**src/rtl/mm_pkg.sv**
```systemverilog
`default_nettype none
// ----------------------------------------------------------------------------
// mm_pkg : sequencer state encoding, default matrix size, FP32 constants
// Rev 1.0
// ----------------------------------------------------------------------------
package mm_pkg;

    localparam int c_LOG2_DIM_DEFAULT = 2;

    typedef logic [2:0] mm_state_t;

    localparam logic [2:0] c_IDLE   = 3'd0;
    localparam logic [2:0] c_CLEAR  = 3'd1;
    localparam logic [2:0] c_STREAM = 3'd2;
    localparam logic [2:0] c_DRAIN  = 3'd3;
    localparam logic [2:0] c_WRITE  = 3'd4;
    localparam logic [2:0] c_FINISH = 3'd5;

    localparam logic [31:0] c_FP32_ONE   = 32'h3F80_0000;
    localparam logic [31:0] c_FP32_TWO   = 32'h4000_0000;
    localparam logic [31:0] c_FP32_EIGHT = 32'h4100_0000;

endpackage
`default_nettype wire

```
**src/rtl/mm_index_counter.sv**
```systemverilog
`default_nettype none
// ----------------------------------------------------------------------------
// mm_index_counter : i/j/k loop counters with last flags and RAM addresses
// Rev 1.0
// ----------------------------------------------------------------------------
module mm_index_counter #(
    parameter int LOG2_DIM = 2
) (
    input  logic                    clk,
    input  logic                    clr_n,
    input  logic                    i_clr_all,
    input  logic                    i_k_clr,
    input  logic                    i_k_inc,
    input  logic                    i_j_inc,
    output logic                    o_k_last,
    output logic                    o_ij_last,
    output logic [2*LOG2_DIM-1:0]   o_a_addr,
    output logic [2*LOG2_DIM-1:0]   o_b_addr,
    output logic [2*LOG2_DIM-1:0]   o_c_addr
);

    localparam logic [LOG2_DIM-1:0] c_IDX_MAX = '1;

    logic [LOG2_DIM-1:0] r_i;
    logic [LOG2_DIM-1:0] r_j;
    logic [LOG2_DIM-1:0] r_k;

    always_ff @(posedge clk) begin
        if (!clr_n || i_clr_all) begin
            r_i <= '0;
            r_j <= '0;
            r_k <= '0;
        end else begin
            if (i_k_clr) begin
                r_k <= '0;
            end else if (i_k_inc) begin
                r_k <= r_k + 1'b1;
            end
            // j wraps naturally at DIM; the row advances on that wrap
            if (i_j_inc) begin
                r_j <= r_j + 1'b1;
                if (r_j == c_IDX_MAX) begin
                    r_i <= r_i + 1'b1;
                end
            end
        end
    end

    assign o_k_last  = (r_k == c_IDX_MAX);
    assign o_ij_last = (r_i == c_IDX_MAX) && (r_j == c_IDX_MAX);

    // Row-major addresses: concatenation equals row*DIM+col for DIM = 2**LOG2_DIM
    assign o_a_addr = {r_i, r_k};
    assign o_b_addr = {r_k, r_j};
    assign o_c_addr = {r_i, r_j};

endmodule
`default_nettype wire

```
**src/rtl/mm_pe_sequencer.sv**
```systemverilog
`default_nettype none
// ----------------------------------------------------------------------------
// mm_pe_sequencer : drives one MAC PE through C = A x B, one C element at a time
// Optional DRAIN timeout/abort enabled by macro PE_TIMEOUT_EN.   Rev 1.0
// ----------------------------------------------------------------------------
module mm_pe_sequencer
    import mm_pkg::*;
#(
    parameter int DATA_WIDTH = 32,
    parameter int LOG2_DIM   = c_LOG2_DIM_DEFAULT,
    parameter int TIMEOUT    = 15
) (
    input  logic                    clk,
    input  logic                    clr_n,
    input  logic                    cmd_start,
    output logic                    busy,
    output logic                    done,
    output logic                    err,
    output logic                    a_rd_en,
    output logic [2*LOG2_DIM-1:0]   a_rd_addr,
    input  logic [DATA_WIDTH-1:0]   a_rd_data,
    output logic                    b_rd_en,
    output logic [2*LOG2_DIM-1:0]   b_rd_addr,
    input  logic [DATA_WIDTH-1:0]   b_rd_data,
    output logic                    pe_start,
    output logic                    pe_valid,
    output logic                    pe_last,
    output logic [DATA_WIDTH-1:0]   pe_a,
    output logic [DATA_WIDTH-1:0]   pe_b,
    input  logic [DATA_WIDTH-1:0]   pe_c,
    input  logic                    pe_out_valid,
    output logic                    c_wr_en,
    output logic [2*LOG2_DIM-1:0]   c_wr_addr,
    output logic [DATA_WIDTH-1:0]   c_wr_data
);

    mm_state_t              r_state;
    logic                   r_pe_valid;
    logic                   r_pe_last;
    logic [DATA_WIDTH-1:0]  r_c_wr_data;

    logic w_in_idle;
    logic w_in_clear;
    logic w_in_stream;
    logic w_in_drain;
    logic w_in_write;
    logic w_in_finish;
    logic w_start_acc;
    logic w_k_last;
    logic w_ij_last;
    logic w_timeout;

    assign w_in_idle   = (r_state == c_IDLE);
    assign w_in_clear  = (r_state == c_CLEAR);
    assign w_in_stream = (r_state == c_STREAM);
    assign w_in_drain  = (r_state == c_DRAIN);
    assign w_in_write  = (r_state == c_WRITE);
    assign w_in_finish = (r_state == c_FINISH);
    assign w_start_acc = w_in_idle && cmd_start;

    mm_index_counter #(
        .LOG2_DIM (LOG2_DIM)
    ) u_idx (
        .clk       (clk),
        .clr_n     (clr_n),
        .i_clr_all (w_start_acc),
        .i_k_clr   (w_in_clear),
        .i_k_inc   (w_in_stream),
        .i_j_inc   (w_in_write && !w_ij_last),
        .o_k_last  (w_k_last),
        .o_ij_last (w_ij_last),
        .o_a_addr  (a_rd_addr),
        .o_b_addr  (b_rd_addr),
        .o_c_addr  (c_wr_addr)
    );

`ifdef PE_TIMEOUT_EN
    localparam int            c_TMO_W    = $clog2(TIMEOUT + 1);
    localparam logic [c_TMO_W-1:0] c_TMO_LAST = c_TMO_W'(TIMEOUT - 1);

    logic               r_err;
    logic [c_TMO_W-1:0] r_tmo_cnt;

    always_ff @(posedge clk) begin
        if (!clr_n) begin
            r_err     <= 1'b0;
            r_tmo_cnt <= '0;
        end else begin
            if (w_start_acc) begin
                r_err <= 1'b0;
            end else if (w_timeout) begin
                r_err <= 1'b1;
            end
            r_tmo_cnt <= w_in_drain ? r_tmo_cnt + 1'b1 : '0;
        end
    end

    assign w_timeout = w_in_drain && !pe_out_valid && (r_tmo_cnt == c_TMO_LAST);
    assign err       = r_err;
`else
    localparam int c_unused_timeout = TIMEOUT;

    assign w_timeout = 1'b0;
    assign err       = 1'b0;
`endif

    always_ff @(posedge clk) begin
        if (!clr_n) begin
            r_state     <= c_IDLE;
            r_pe_valid  <= 1'b0;
            r_pe_last   <= 1'b0;
            r_c_wr_data <= '0;
        end else begin
            // RAM read latency is one cycle, so framing trails the read strobe by one
            r_pe_valid <= w_in_stream;
            r_pe_last  <= w_in_stream && w_k_last;
            case (r_state)
                c_IDLE:   if (cmd_start) r_state <= c_CLEAR;
                c_CLEAR:  r_state <= c_STREAM;
                c_STREAM: if (w_k_last) r_state <= c_DRAIN;
                c_DRAIN: begin
                    if (pe_out_valid) begin
                        r_c_wr_data <= pe_c;
                        r_state     <= c_WRITE;
                    end else if (w_timeout) begin
                        r_state <= c_IDLE;
                    end
                end
                c_WRITE:  r_state <= w_ij_last ? c_FINISH : c_CLEAR;
                c_FINISH: r_state <= c_IDLE;
                default:  r_state <= c_IDLE;
            endcase
        end
    end

    assign busy      = !w_in_idle && !w_in_finish;
    assign done      = w_in_finish;
    assign a_rd_en   = w_in_stream;
    assign b_rd_en   = w_in_stream;
    assign pe_start  = w_in_clear;
    assign pe_valid  = r_pe_valid;
    assign pe_last   = r_pe_last;
    assign pe_a      = a_rd_data;
    assign pe_b      = b_rd_data;
    assign c_wr_en   = w_in_write;
    assign c_wr_data = r_c_wr_data;

endmodule
`default_nettype wire

```
**config.mk**
```make
export PLATFORM = asap7
export DESIGN_NAME = mm_pe_sequencer
export DESIGN_NICKNAME = d
export VERILOG_FILES = /design/src/rtl/mm_pkg.sv /design/src/rtl/mm_index_counter.sv /design/src/rtl/mm_pe_sequencer.sv
export SDC_FILE = /design/constraint.sdc
export NUM_CORES = 1
export LEC_CHECK = 0
export ABC_AREA = 1
export BUFFER_PORTS_ARGS = -buffer_cell BUFx2_ASAP7_75t_R
export CORE_UTILIZATION = 30
export CORNER = BC
export CTS_CLUSTER_SIZE = 12
export DETAILED_ROUTE_END_ITERATION = 10
export GPL_ROUTABILITY_DRIVEN = 0
export GPL_TIMING_DRIVEN = 0
export PLACE_DENSITY = 0.74
export SYNTH_ARGS = -nofsm -noshare
export SYNTH_HDL_FRONTEND = slang
export SYNTH_SLANG_ARGS = --single-unit
```
**constraint.sdc**
```tcl
# times in ps, capacitances in fF
create_clock -name clk -period 210 [get_ports clk]
set_clock_uncertainty 5 [all_clocks]
set_input_delay 10.5 -clock clk [delete_from_list [all_inputs] [get_ports clk]]
set_output_delay 10.5 -clock clk [all_outputs]
set_load 10 [all_outputs]
```
## After elaboration in Yosys (flattened, before gate mapping)

Cells that the tools add are included.

| word-level totals | value |
|---|---|
| bits in registers | 43 |
| bits of input ports | 100 |

| operators by class | value |
|---|---|
| reductions and logical operators | 15 |
| multiplexer cells | 5 |
| add/subtract/negate cells | 3 |
| equality and inequality tests | 11 |

Operators by type and width:

| operator | count |
|---|---|
| 3-bit case mux with 5 select lines | 1 |
| 3-bit 2-to-1 mux | 4 |
| 2-bit by 1-bit adder with 2-bit output (second input constant) | 3 |
| 2-bit == test (second input constant) | 3 |
| 3-bit by 2-bit == test with 1-bit output (second input constant) | 2 |
| 3-bit == test (second input constant) | 2 |
| 1-bit logical AND | 5 |
| 1-bit zero test | 4 |
| 2-bit != test (second input constant) | 2 |
| 2-bit AND reduction | 2 |
| 3-bit by 1-bit == test with 1-bit output (second input constant) | 1 |
| 3-bit zero test | 1 |
| 3-bit AND reduction | 1 |
| 2-bit by 1-bit != test with 1-bit output (second input constant) | 1 |
| 2-bit OR reduction | 1 |
| 1-bit logical OR | 1 |

## Longest topological paths before layout

Gate-level depths: netlist of the first run.

| logic depth | value |
|---|---|
| depth after elaboration | 5 |
| gate-level depth with buffers | 7 |
| gate-level depth less buffers | 6 |

## Cells and area by module

A second synthesis of the first run with hierarchy kept.

| unflattened totals | value |
|---|---|
| cells, all modules | 297 |
| area, all modules | 34.905 µm² |

Modules (own cells, without submodules):

| module | area an instance (µm²) | times used | cells an instance |
|---|---|---|---|
| mm_pe_sequencer | 29.495 | 1 | 250 |
| mm_index_counter | 5.409 | 1 | 47 |

## Worst setup path before layout of the first run

No wires, ideal clock.

| path | value |
|---|---|
| path type | reg-to-reg |
| start point | register r_state[0] |
| end point | register u_idx.r_i[0] |
| buffers on the path | 0 |
| cell stages (with the launch flop) | 7 |
| path slack | 17.4 ps |
| data required time | 194.0 ps |
| data arrival time | 176.6 ps |
| clock period less this slack | 192.6 ps |
| cell sequence | DFFHQNx1 NAND2x1 NOR2x1 INVx2 AOI211x1 NOR2x1 NOR2x1 |

| between the ends | value |
|---|---|
| word-level cells in the longest chain between the ends | 3 |
| elaborated cells between the ends (all ways) | 6 |
| classes of those cells | eq/ne (1); reduce/logical (5) |

RTL lines:

| what | line | RTL |
|---|---|---|
| start: declaration | mm_pe_sequencer.sv:37 | `mm_state_t r_state;` |
| start signal: assignment | mm_pe_sequencer.sv:109 | `r_state <= c_IDLE;` |
| start signal: assignment | mm_pe_sequencer.sv:118 | `c_IDLE: if (cmd_start) r_state <= c_CLEAR;` |
| start signal: assignment | mm_pe_sequencer.sv:119 | `c_CLEAR: r_state <= c_STREAM;` |
| 3-bit == test | mm_pe_sequencer.sv:57 | `assign w_in_write = (r_state == c_WRITE);` |
| named net c_wr_en | mm_pe_sequencer.sv:32 | `output logic c_wr_en,` |
| 1-bit logical AND | mm_pe_sequencer.sv:69 | `.i_j_inc (w_in_write && !w_ij_last),` |
| 2-bit AND reduction (no source line) | n/a |  |
| end signal: assignment | mm_index_counter.sv:43 | `r_i <= r_i + 1'b1;` |
| end: declaration | mm_index_counter.sv:24 | `logic [LOG2_DIM-1:0] r_i;` |

The timed path passes the listed nets, and every way through them passes these cells.
A chain may end at the register's enable or synchronous reset.

## Final worst setup path of the first run

| path | value |
|---|---|
| start point | register r_state[0] |
| end point | output b_rd_en |

| between the ends | value |
|---|---|
| word-level cells in the longest chain between the ends | 1 |

RTL lines:

| what | line | RTL |
|---|---|---|
| 3-bit by 2-bit == test with 1-bit output | mm_pe_sequencer.sv:55 | `assign w_in_stream = (r_state == c_STREAM);` |
| end: declaration | mm_pe_sequencer.sv:22 | `output logic b_rd_en,` |

Every way passes these cells.

==> results.md, run 1 <==
- I/O Pins: 217
- Worst vdd ir: 0.00873 V
- Die Area: 167 um2
- Max-Cap Viols: 0
- Count of final setup violators: 0
- Site Rows: 40
- YS warnings: 1
- Longest Clk Path Bufs: 2
- Finished Layout Cells: 624
- Adder-cell area share of the yosys netlist: 0%
- Die W: 12.9 um
- Critical Path Slowest Stage Cell: DFFHQNx2
- Die height: 12.9 um
- Synth Register Bits: 43
- Routed WL: 925 um
- FILL cells: 562
- Area of placed instances: 49.2 um2
- Ys async rst share: 0%
- Crit-path most repeated cell: BUFx2
- Worst-path clk slew: 20 ps
- Worst r2r path cells: 7
- CTS H-Tree Depth: 2
- Worst hold path cell count: 5
- Leakage power: 0.0335 uW
- Mapped Cells: 289
- DR pass1 iterations: 3
- Skew-Pair Late Insertion Delay: 42 ps
- Syn nets: 389
- Hold Crit Class: input port to flop
- Fmax: 4.92 GHz
- Crit path capture type: output port
- Crit path DAT: 188 ps
- Root Driver: BUFx4
- Switching Power: 613 uW
- Area growth, synth to finish: 58.8%
- Flop pwr share: 31.8%
- Netlist cell types: 26
- Dpl cells: 520
- Unrepaired setup endpoints after global routing: no
- PortBufs: 151
- PwrDens: 23,100 nW/um2
- Main synth FF type: DFFHQNx1
- Register area share after synthesis: 34.9%
- TritonCTS clock tree: done
- Initial Util: 30.5%
- Final Cycle Share: 96.8%
- Startpoint Class: flop
- Global-route wire length before repair: 1440 um
- Logic pwr share: 54.9%
- DRT iter0 DRCs: 31
- Final Hold Viols: 0
- Post-synthesis compound-gate area fraction: 19.2%
- Ant. Diodes: 0
- Outcome: complete, no violations
- Cells along the critical path: NAND2x2 > NOR2x1 > BUFx2 > BUFx2
- CP Class: flop to output port
- Setup_tns: 0 ps
- Slowest Stage Delay on Critical Path: 55 ps
- Via-to-Cell Ratio: 5.10
- Detailed placement HPWL: 708 um
- Worst-margin pin slew: 61.5 ps
- Headroom to the max-slew limit: 80.8%
- Largest net degree at the start of global routing: 14
- Pins Over Slew Limit: 0
- Tot GR Track Use: 6.60%
- DRT antenna net count: 0
- Share of cells above drive strength 1: 65.8%
- Core area: 118 um2
- CP max FO: 7
- Largest family of logic cells by synthesized area: buffers and inverters
- Simple-gate share of the synthesized area: 19.5%
- Final net count: 643
- Post-route cell area: 57.0 um2
- Clock Sinks: 43
- Int Pwr: 704 uW
- Cell Area, Synth: 35.9 um2
- Finished Core Util: 48.4%
- Tmin final: 203 ps
- Number of global-route vias before repair: 3,481
- Synth Area per Inst: 0.124 um2
- Gr ovfl total: 0
- Total CTS buffers: 5
- # DRC: 0
- Switching portion of total power: 46.6%
- Via count: 3,183
- Drt wl/cell: 1.48 um
- Clock power share: 13.3%
- Critical Path RT: 195 ps
- XOR/XNOR Fraction of Synth Area: 0.894%
## kinds of logic after synthesis
kind of cell	count (synthesis)
DFF	43
xor gates and xnor gates	2
AOI/OAI and AO/OA	43
other	1
and+or+nand+nor	68
buffers and inverters	132
## state kept, by name, indices dropped and copies added (netlist names)
name       cells
c_wr_data     32
r_state        3
u_idx.r_i      2
u_idx.r_j      2
u_idx.r_k      2
pe_last        1
pe_valid       1
## synth_stat cells, types with 3 or more instances
library cell | number | share of area, %
BUFx6f | 4 | 1.6
NOR3x1 | 4 | 1.8
INVx1 | 48 | 5.9
NOR2x2 | 6 | 2.4
AOI21x1 | 5 | 1.6
NAND2x1 | 6 | 1.5
NOR2x1 | 40 | 9.8
NAND3x1 | 3 | 1.3
BUFx2 | 75 | 15
BUFx12f | 3 | 2.2
AOI211x1 | 32 | 16
DFFHQNx1 | 43 | 35
## through the flow
step | hold WS [ps] | setup WS (ps) | power (uW)
3_5_place_dp | 22.6 | 26.4 | 1120
4_1_cts | 0.0820 | 1.48 | 1330
2_1_floorplan | 5.51 | 17.4 | 987
5_1_grt | 0.930 | 1.53 | 1360
3_3_place_gp | 22.2 | 28.5 | 1110
6_report | 0.179 | 6.62 | 1320
## layer usage
metal	global-route usage, %	up-vias	wire (um)
M4	3.64	108	135
M3	13.6	258	422
M5	3.36	0	79
M6	0	0	0
M1	-	1326	-
M2	11.8	1491	288
M7	0	-	0
## layout by cell type, fill, tap and decap left out, drive strengths merged
cell,instances
BUF,336
AOI21,5
AND2,3
OR2,2
INV,51
OAI21,1
OA31,1
NAND3,3
DFFHQN,43
NOR3,4
AND3,1
NOR2,46
AND4,1
AO21,2
NAND2,8
AOI211,32
XOR2,2
OA21,2
TIELO,1
## worst paths after layout
| kind | start | to | slack [ps] |
|---|---|---|---|
| max | r_state[0]$_SDFFE_PN0P_ | b_rd_en | 7 |
| max reg2reg | r_state[0]$_SDFFE_PN0P_ | c_wr_data[14]$_SDFFE_PN0P_ | 18 |
| min | pe_c[26] | c_wr_data[26]$_SDFFE_PN0P_ | 0.2 |
| min reg2reg | u_idx.r_i[1]$_SDFFE_PP0P_ | u_idx.r_i[1]$_SDFFE_PP0P_ | 31 |
## power by group through the flow
stage               clock network, uW  registers (uW)  logic (uW)
floorplan                           0             428         559
global placement                    0             431         682
detailed placement                  0             431         685
CTS                               180             418         727
global route                      189             421         747
finish                            175             419         724
## critical path: cells and delay by family (launching register included)
kind | cells | cell delay, ps
flops | 1 | 55
buf+inv | 2 | 46
simple gates | 2 | 44
## cell type report
cell class	instances	area (um2)	share of cell area, %
clock inverter	2	0.146	0.256
sequential	43	12.6	22.0
timing repair buffer	247	18.0	31.6
tie	1	0.0437	0.0768
multi-input combinational	113	14.2	25.0
tap	80	2.33	4.10
inverter	49	2.16	3.79
clock buffer	6	0.583	1.02
buffer	83	6.93	12.2
## timing repair
action,in CTS,in global routing
setup endpoints to repair,0,2
gates resized for setup,0,1
hold buffers,96,0
setup buffers,0,0
hold endpoints to repair,38,0
(Power assumes the default switching activity.)
==> run 2, diff against run 1 <==
ABC_AREA = default   (was 1)
PLACE_DENSITY = 0.75   (was 0.74)
==> results.md, run 2 <==
- Area growth, synth to finish: 59.8%
- Final Hold Viols: 0 (unchanged)
- Setup_tns: 0 ps (unchanged)
- Global-route wire length before repair: 1450 um (+0.14%)
- Drt wl/cell: 1.57 um (+5.9%)
- Via-to-Cell Ratio: 5.32 (+4.4%)
- DR pass1 iterations: 3 (unchanged)
- Register area share after synthesis: 38.9% (+3.9 points)
- Most common cell after layout, fill and taps aside: BUFx2
- CP Class: flop to output port
- Longest Clk Path Bufs: 2 (unchanged)
- Crit path capture type: output port
- Detailed placement HPWL: 726 um (+2.5%)
- Crit-path most repeated cell: BUFx2
- Tot GR Track Use: 7.29% (+0.69 points)
- Die W: 12.4 um (-4.4%)
- Worst-margin pin slew: 44.3 ps (-17.1 ps)
- Area contributors post-synth: DFFHQNx1 (39%), BUFx2 (18%), OA211x2 (13%)
- Via count: 3,157 (-0.82%)
- Hold Crit Class: input port to flop
- Clock Sinks: 43 (unchanged)
- Fmax: 5.04 GHz (+2.4%)
- Setup bufs post-CTS: 0 (unchanged)
- CTS H-Tree Depth: 2 (unchanged)
- Tmin final: 199 ps (-4.80 ps)
- Cell with the most instances after synthesis: BUFx2
- Max reg flops: 32 (unchanged)
- Most frequent cells in the layout: BUFx2 (310), INVx1 (47), DFFHQNx1 (43), NAND2x1 (36), OA211x2 (35)
- Hold Buf Count CTS: 74 (-23%)
- CP max FO: 10 (+3)
- Final Cycle Share: 94.6% (-2.3 points)
- Ant. Diodes: 0 (unchanged)
- Synth Register Bits: 43 (unchanged)
- Startpoint Class: flop
- Pins Over Slew Limit: 0 (unchanged)
- Initial Util: 30.5% (about the same)
- Routed length on M2: 288 um (unchanged)
- Critical Path Slowest Stage Cell: DFFHQNx1
- Synth Area per Inst: 0.114 um2 (-8.5%)
- Min Hold Slack: 6.35 ps (+6.17 ps)
- M3 WL: 396 um (-6.2%)
- Worst vdd ir: 0.00492 V (-44%)
- Skew-Pair Late Insertion Delay: 41 ps (-2 ps)
- Gr ovfl total: 0 (unchanged)
- Final net count: 616 (-4.2%)
- Syn nets: 384 (-1.3%)
- PortBufs: 151 (unchanged)
- PwrDens: 16,600 nW/um2 (-28%)
- Routed wl M4: 142 um (+5.2%)
- TritonCTS clock tree: done
- Outcome: complete, no violations
- Ys async rst share: 0% (unchanged)
- Die height: 12.4 um (-4.4%)
- Worst-path clk slew: 29 ps (+9 ps)
- Critical Path RT: 195 ps (about the same)
- Unrepaired setup endpoints after global routing: no
- Cell Area, Synth: 32.3 um2 (-10%)
- DRT iter0 DRCs: 27 (-13%)
- Site Rows: 38 (-5.0%)
- Netlist cell types: 21 (-19%)
- Total CTS buffers: 5 (unchanged)
- DRT antenna net count: 0 (unchanged)
- Share of cells above drive strength 1: 69.4% (+3.6 points)
- Crit path DAT: 183 ps (-5 ps)
- Cell taking the most area after synthesis: DFFHQNx1
- Count of final setup violators: 0 (unchanged)
- # DRC: 0 (unchanged)
- Leakage power: 0.0327 uW (-2.4%)
- Routed WL: 931 um (+0.65%)
- Synth cell count leaders: BUFx2 (79), INVx1 (47), DFFHQNx1 (43)
- Core area: 106 um2 (-10%)
- Top-area cell type share of the netlist area: 38.9% (+3.9 points)
- Number of global-route vias before repair: 3,412 (-2.0%)
- Slowest Stage Delay on Critical Path: 49 ps (-6 ps)
- YS warnings: 1 (unchanged)
- Max-Cap Viols: 0 (unchanged)
- Root Driver: BUFx2
- I/O Pins: 217 (unchanged)
- Largest net degree at the start of global routing: 13 (-1)
- Post_cts resized: 0 (unchanged)
- Mapped Cells: 284 (-1.7%)
- Top delay family on crit path: buffers and inverters
- CP bufs+invs: 2 (unchanged)
- Cells along the critical path: BUFx2 > XNOR2x2 > NAND2x1 > BUFx2
- Die Area: 153 um2 (-8.6%)
- Headroom to the max-slew limit: 86.1% (+5.4 points)
- Main synth FF type: DFFHQNx1
run 2: cell types whose count changed after synthesis, moves of 6 or more:
cell and delta:
AOI211x1 -32, AND3x1 +8, NOR2x1 -37, NOR2x2 -6, NAND2x1 +30, OA211x2 +35
run 2: cell type report:
| type | instances | area [um2] |
|---|---|---|
| fillers | 556 | 54.3 |
| repair buffers | 225 | 16.4 |
| flip-flops and latches | 43 | 12.5 |
| multi-input cells | 106 | 10.7 |
| plain buffers | 87 | 6.90 |
| well taps | 76 | 2.22 |
| inverters | 47 | 2.06 |
| clock buffers | 8 | 0.671 |
| tie cells | 1 | 0.0437 |
run 2: metal layers:
metal	global-route usage, %	vias up	share of wire, %
M7	0	-	0
M6	0	0	0
M5	4.55	0	11
M4	4.71	125	15
M3	13.8	261	43
M2	13.1	1485	31
M1	-	1286	-
run 2: cells by family (layout without fill, tap and decap cells):
group,Yosys count,after routing,synth area share (%)
xor gates and xnor gates,2,2,0.995
buffers and inverters,134,367,27.8
and+or+nand+nor,61,61,17.0
AOI/OAI and AO/OA,43,43,15.3
DFF,43,43,38.9
other,1,1,0.136
run 2: tightest hold or removal path: stages:
cell and delay (ps):
BUFx2 11, BUFx2 12, BUFx2 12, OA211x2 21
run 2: where the power goes:
part,switching [uW],internal (uW)
sequential,9.53,330
clock,101,61.1
combinational,220,133
total,330,524
run 2: through the flow:
step / instance area [um2] / std cells / worst slack (ps) / total power (uW) / util, %
final: 51.5 / 593 / 11.4 / 854 / 48.7
after CTS: 51.5 / 593 / 11.4 / 860 / 48.7
after floorplan: 32.3 / 284 / 44.4 / 604 / -
after detailed placement: 45.5 / 511 / 33.3 / 675 / 43.0
after global placement: 45.5 / 511 / 33.1 / 673 / 43.0
after global routing: 51.5 / 593 / 4.49 / 879 / 48.7
run 2: worst paths after layout:
| path | from | slack, ps | cells past startpoint | end |
|---|---|---|---|---|
| setup / recovery | r_state[2]$_SDFFE_PN0P_ | 11 | 4 | busy |
| hold / removal | pe_c[9] | 6 | 4 | c_wr_data[9]$_SDFFE_PN0P_ |
| setup reg to reg | r_state[2]$_SDFFE_PN0P_ | 28 | 6 | c_wr_data[26]$_SDFFE_PN0P_ |
| hold reg to reg | u_idx.r_i[1]$_SDFFE_PP0P_ | 40 | 1 | u_idx.r_i[1]$_SDFFE_PP0P_ |
==> run 3, diff against run 2 <==
SETUP_SLACK_MARGIN = 20.0   (was default)
==> results.md, run 3 (synthesized netlist as in run 2, its figures left out) <==
- Outcome: complete, no violations
- TritonCTS clock tree: done
- Max reg flops: 32 (unchanged)
- Total CTS buffers: 5 (unchanged)
- DRT iter0 DRCs: 36 (+33%)
- Core area: 106 um2 (unchanged)
- Worst-path clk slew: 28 ps (about the same)
- Area growth, synth to finish: 61.8%
- Routed WL: 947 um (+1.7%)
- Via-to-Cell Ratio: 5.31 (-0.18%)
- DRT antenna net count: 0 (unchanged)
- Max-Cap Viols: 0 (unchanged)
- Clock Sinks: 43 (unchanged)
- CTS H-Tree Depth: 2 (unchanged)
- Gr ovfl total: 0 (unchanged)
- Die Area: 153 um2 (unchanged)
- Drt wl/cell: 1.58 um (+0.87%)
- Flop pwr share: 39.2% (-0.5 points)
- Final Hold Viols: 0 (unchanged)
- Logic pwr share: 42.0% (+0.7 points)
- Clock power share: 18.8% (-0.2 points)
- Hold Crit Class: input port to flop
- Root Driver: BUFx2
- Most frequent cells in the layout: BUFx2 (309), INVx1 (47), DFFHQNx1 (43), NAND2x1 (35), OA211x2 (35)
- Area of placed instances: 45.5 um2 (unchanged)
- Die W: 12.4 um (unchanged)
- Count of final setup violators: 0 (unchanged)
- CP Class: flop to output port
- Longest Clk Path Bufs: 2 (unchanged)
- Global-route wire length before repair: 1450 um (+0.41%)
- Detailed placement HPWL: 726 um (unchanged)
- Fmax: 5.37 GHz (+6.7%)
- Share of cells above drive strength 1: 69.9% (+0.48 points)
- Number of global-route vias before repair: 3,424 (+0.35%)
- # DRC: 0 (unchanged)
- Ant. Diodes: 0 (unchanged)
- Crit path capture type: output port
- Skew-Pair Late Insertion Delay: 41 ps (about the same)
- Switching portion of total power: 38.5% (-0.12 points)
- I/O Pins: 217 (unchanged)
- Headroom to the max-slew limit: 86.1% (about the same)
- Pins Over Slew Limit: 0 (unchanged)
- Via count: 3,178 (+0.67%)
- Tmin final: 186 ps (-12.4 ps)
- Setup_tns: 0 ps (unchanged)
- Final Cycle Share: 88.6% (-5.9 points)
- Site Rows: 38 (unchanged)
- Startpoint Class: flop
- Worst vdd ir: 0.00495 V (+0.66%)
- Final net count: 621 (+0.81%)
- CP max FO: 10 (unchanged)
- DR pass1 iterations: 3 (unchanged)
- Int Pwr: 532 uW (+1.6%)
- Switching Power: 333 uW (+1.0%)
- Unrepaired setup endpoints after global routing: yes
- Initial Util: 30.5% (unchanged)
- Largest net degree at the start of global routing: 13 (unchanged)
- Critical Path RT: 195 ps (about the same)
- Most common cell after layout, fill and taps aside: BUFx2
- Crit path DAT: 171 ps (-12 ps)
- PwrDens: 16,600 nW/um2 (+0.14%)
- Leakage power: 0.0335 uW (+2.5%)
- Post-route cell area: 52.2 um2 (+1.2%)
- Worst-margin pin slew: 44.6 ps (+0.227 ps)
- Tot GR Track Use: 7.32% (+0.028 points)
- PortBufs: 151 (unchanged)
- Die height: 12.4 um (unchanged)
run 3: cell types whose count changed in the layout (fill, tap and decap cells not counted):
cell	change
NAND2x2	+1
BUFx6f	+2
BUFx2	-1
NAND2x1	-1
BUFx3	+4
run 3: metrics by stage:
stage	hold slack [ps]	utilization [%]	total power, uW	cells	worst slack, ps
after CTS	3.95	48.9	863	594	20.9
after global placement	27.9	43.0	673	511	33.1
after detailed placement	28.0	43.0	675	511	33.3
final	6.00	49.3	865	598	23.8
after global routing	3.58	49.3	890	598	17.0
after floorplan	9.34	-	604	284	44.4
run 3: final cells by class:
| class | count | area (um2) |
|---|---|---|
| fill | 555 | 53.7 |
| timing repair buffer | 230 | 16.9 |
| sequential | 43 | 12.5 |
| multi-input combinational | 106 | 10.8 |
| buffer | 87 | 6.97 |
| tap | 76 | 2.22 |
| inverter | 47 | 2.06 |
| clock buffer | 8 | 0.671 |
| tie | 1 | 0.0437 |
run 3: layer usage:
| layer | GRT usage, % | wire [um] | part of all wire [%] |
|---|---|---|---|
| M7 | 0 | 0 | 0 |
| M6 | 0 | 0 | 0 |
| M5 | 4.55 | 104 | 11 |
| M4 | 4.71 | 140 | 15 |
| M3 | 13.9 | 405 | 43 |
| M2 | 13.1 | 296 | 31 |
run 3: worst max-delay path: stages, from the launching register on:
cell and delay (ps):
DFFHQNx1 43, BUFx2 26, XNOR2x2 29, NAND2x1 8
BUFx3 22
run 3: power groups by stage:
stage | combinational [uW] | clock, uW | sequential [uW]
after global placement | 322 | 0 | 352
after floorplan | 253 | 0 | 351
after CTS | 357 | 167 | 339
after global routing | 374 | 175 | 341
after detailed placement | 323 | 0 | 352
final | 363 | 162 | 340
run 3: final timing paths:
check / slack [ps] / endpoint / from / cells after the start
setup / recovery: 24 / busy / r_state[2]$_SDFFE_PN0P_ / 4
hold / removal: 6 / c_wr_data[1]$_SDFFE_PN0P_ / pe_c[1] / 4
setup reg to reg: 28 / c_wr_data[4]$_SDFFE_PN0P_ / r_state[2]$_SDFFE_PN0P_ / 6
hold reg to reg: 40 / u_idx.r_i[1]$_SDFFE_PP0P_ / u_idx.r_i[1]$_SDFFE_PP0P_ / 1
run 3: what timing repair did:
action | 4_1_cts | 5_1_grt
hold endpoints to repair | 41 | 0
gates resized for setup | 5 | 3
setup endpoints to repair | 2 | 12
hold buffers | 74 | 0
setup buffers | 1 | 2
gates cloned | 0 | 2
pin swaps | 0 | 1
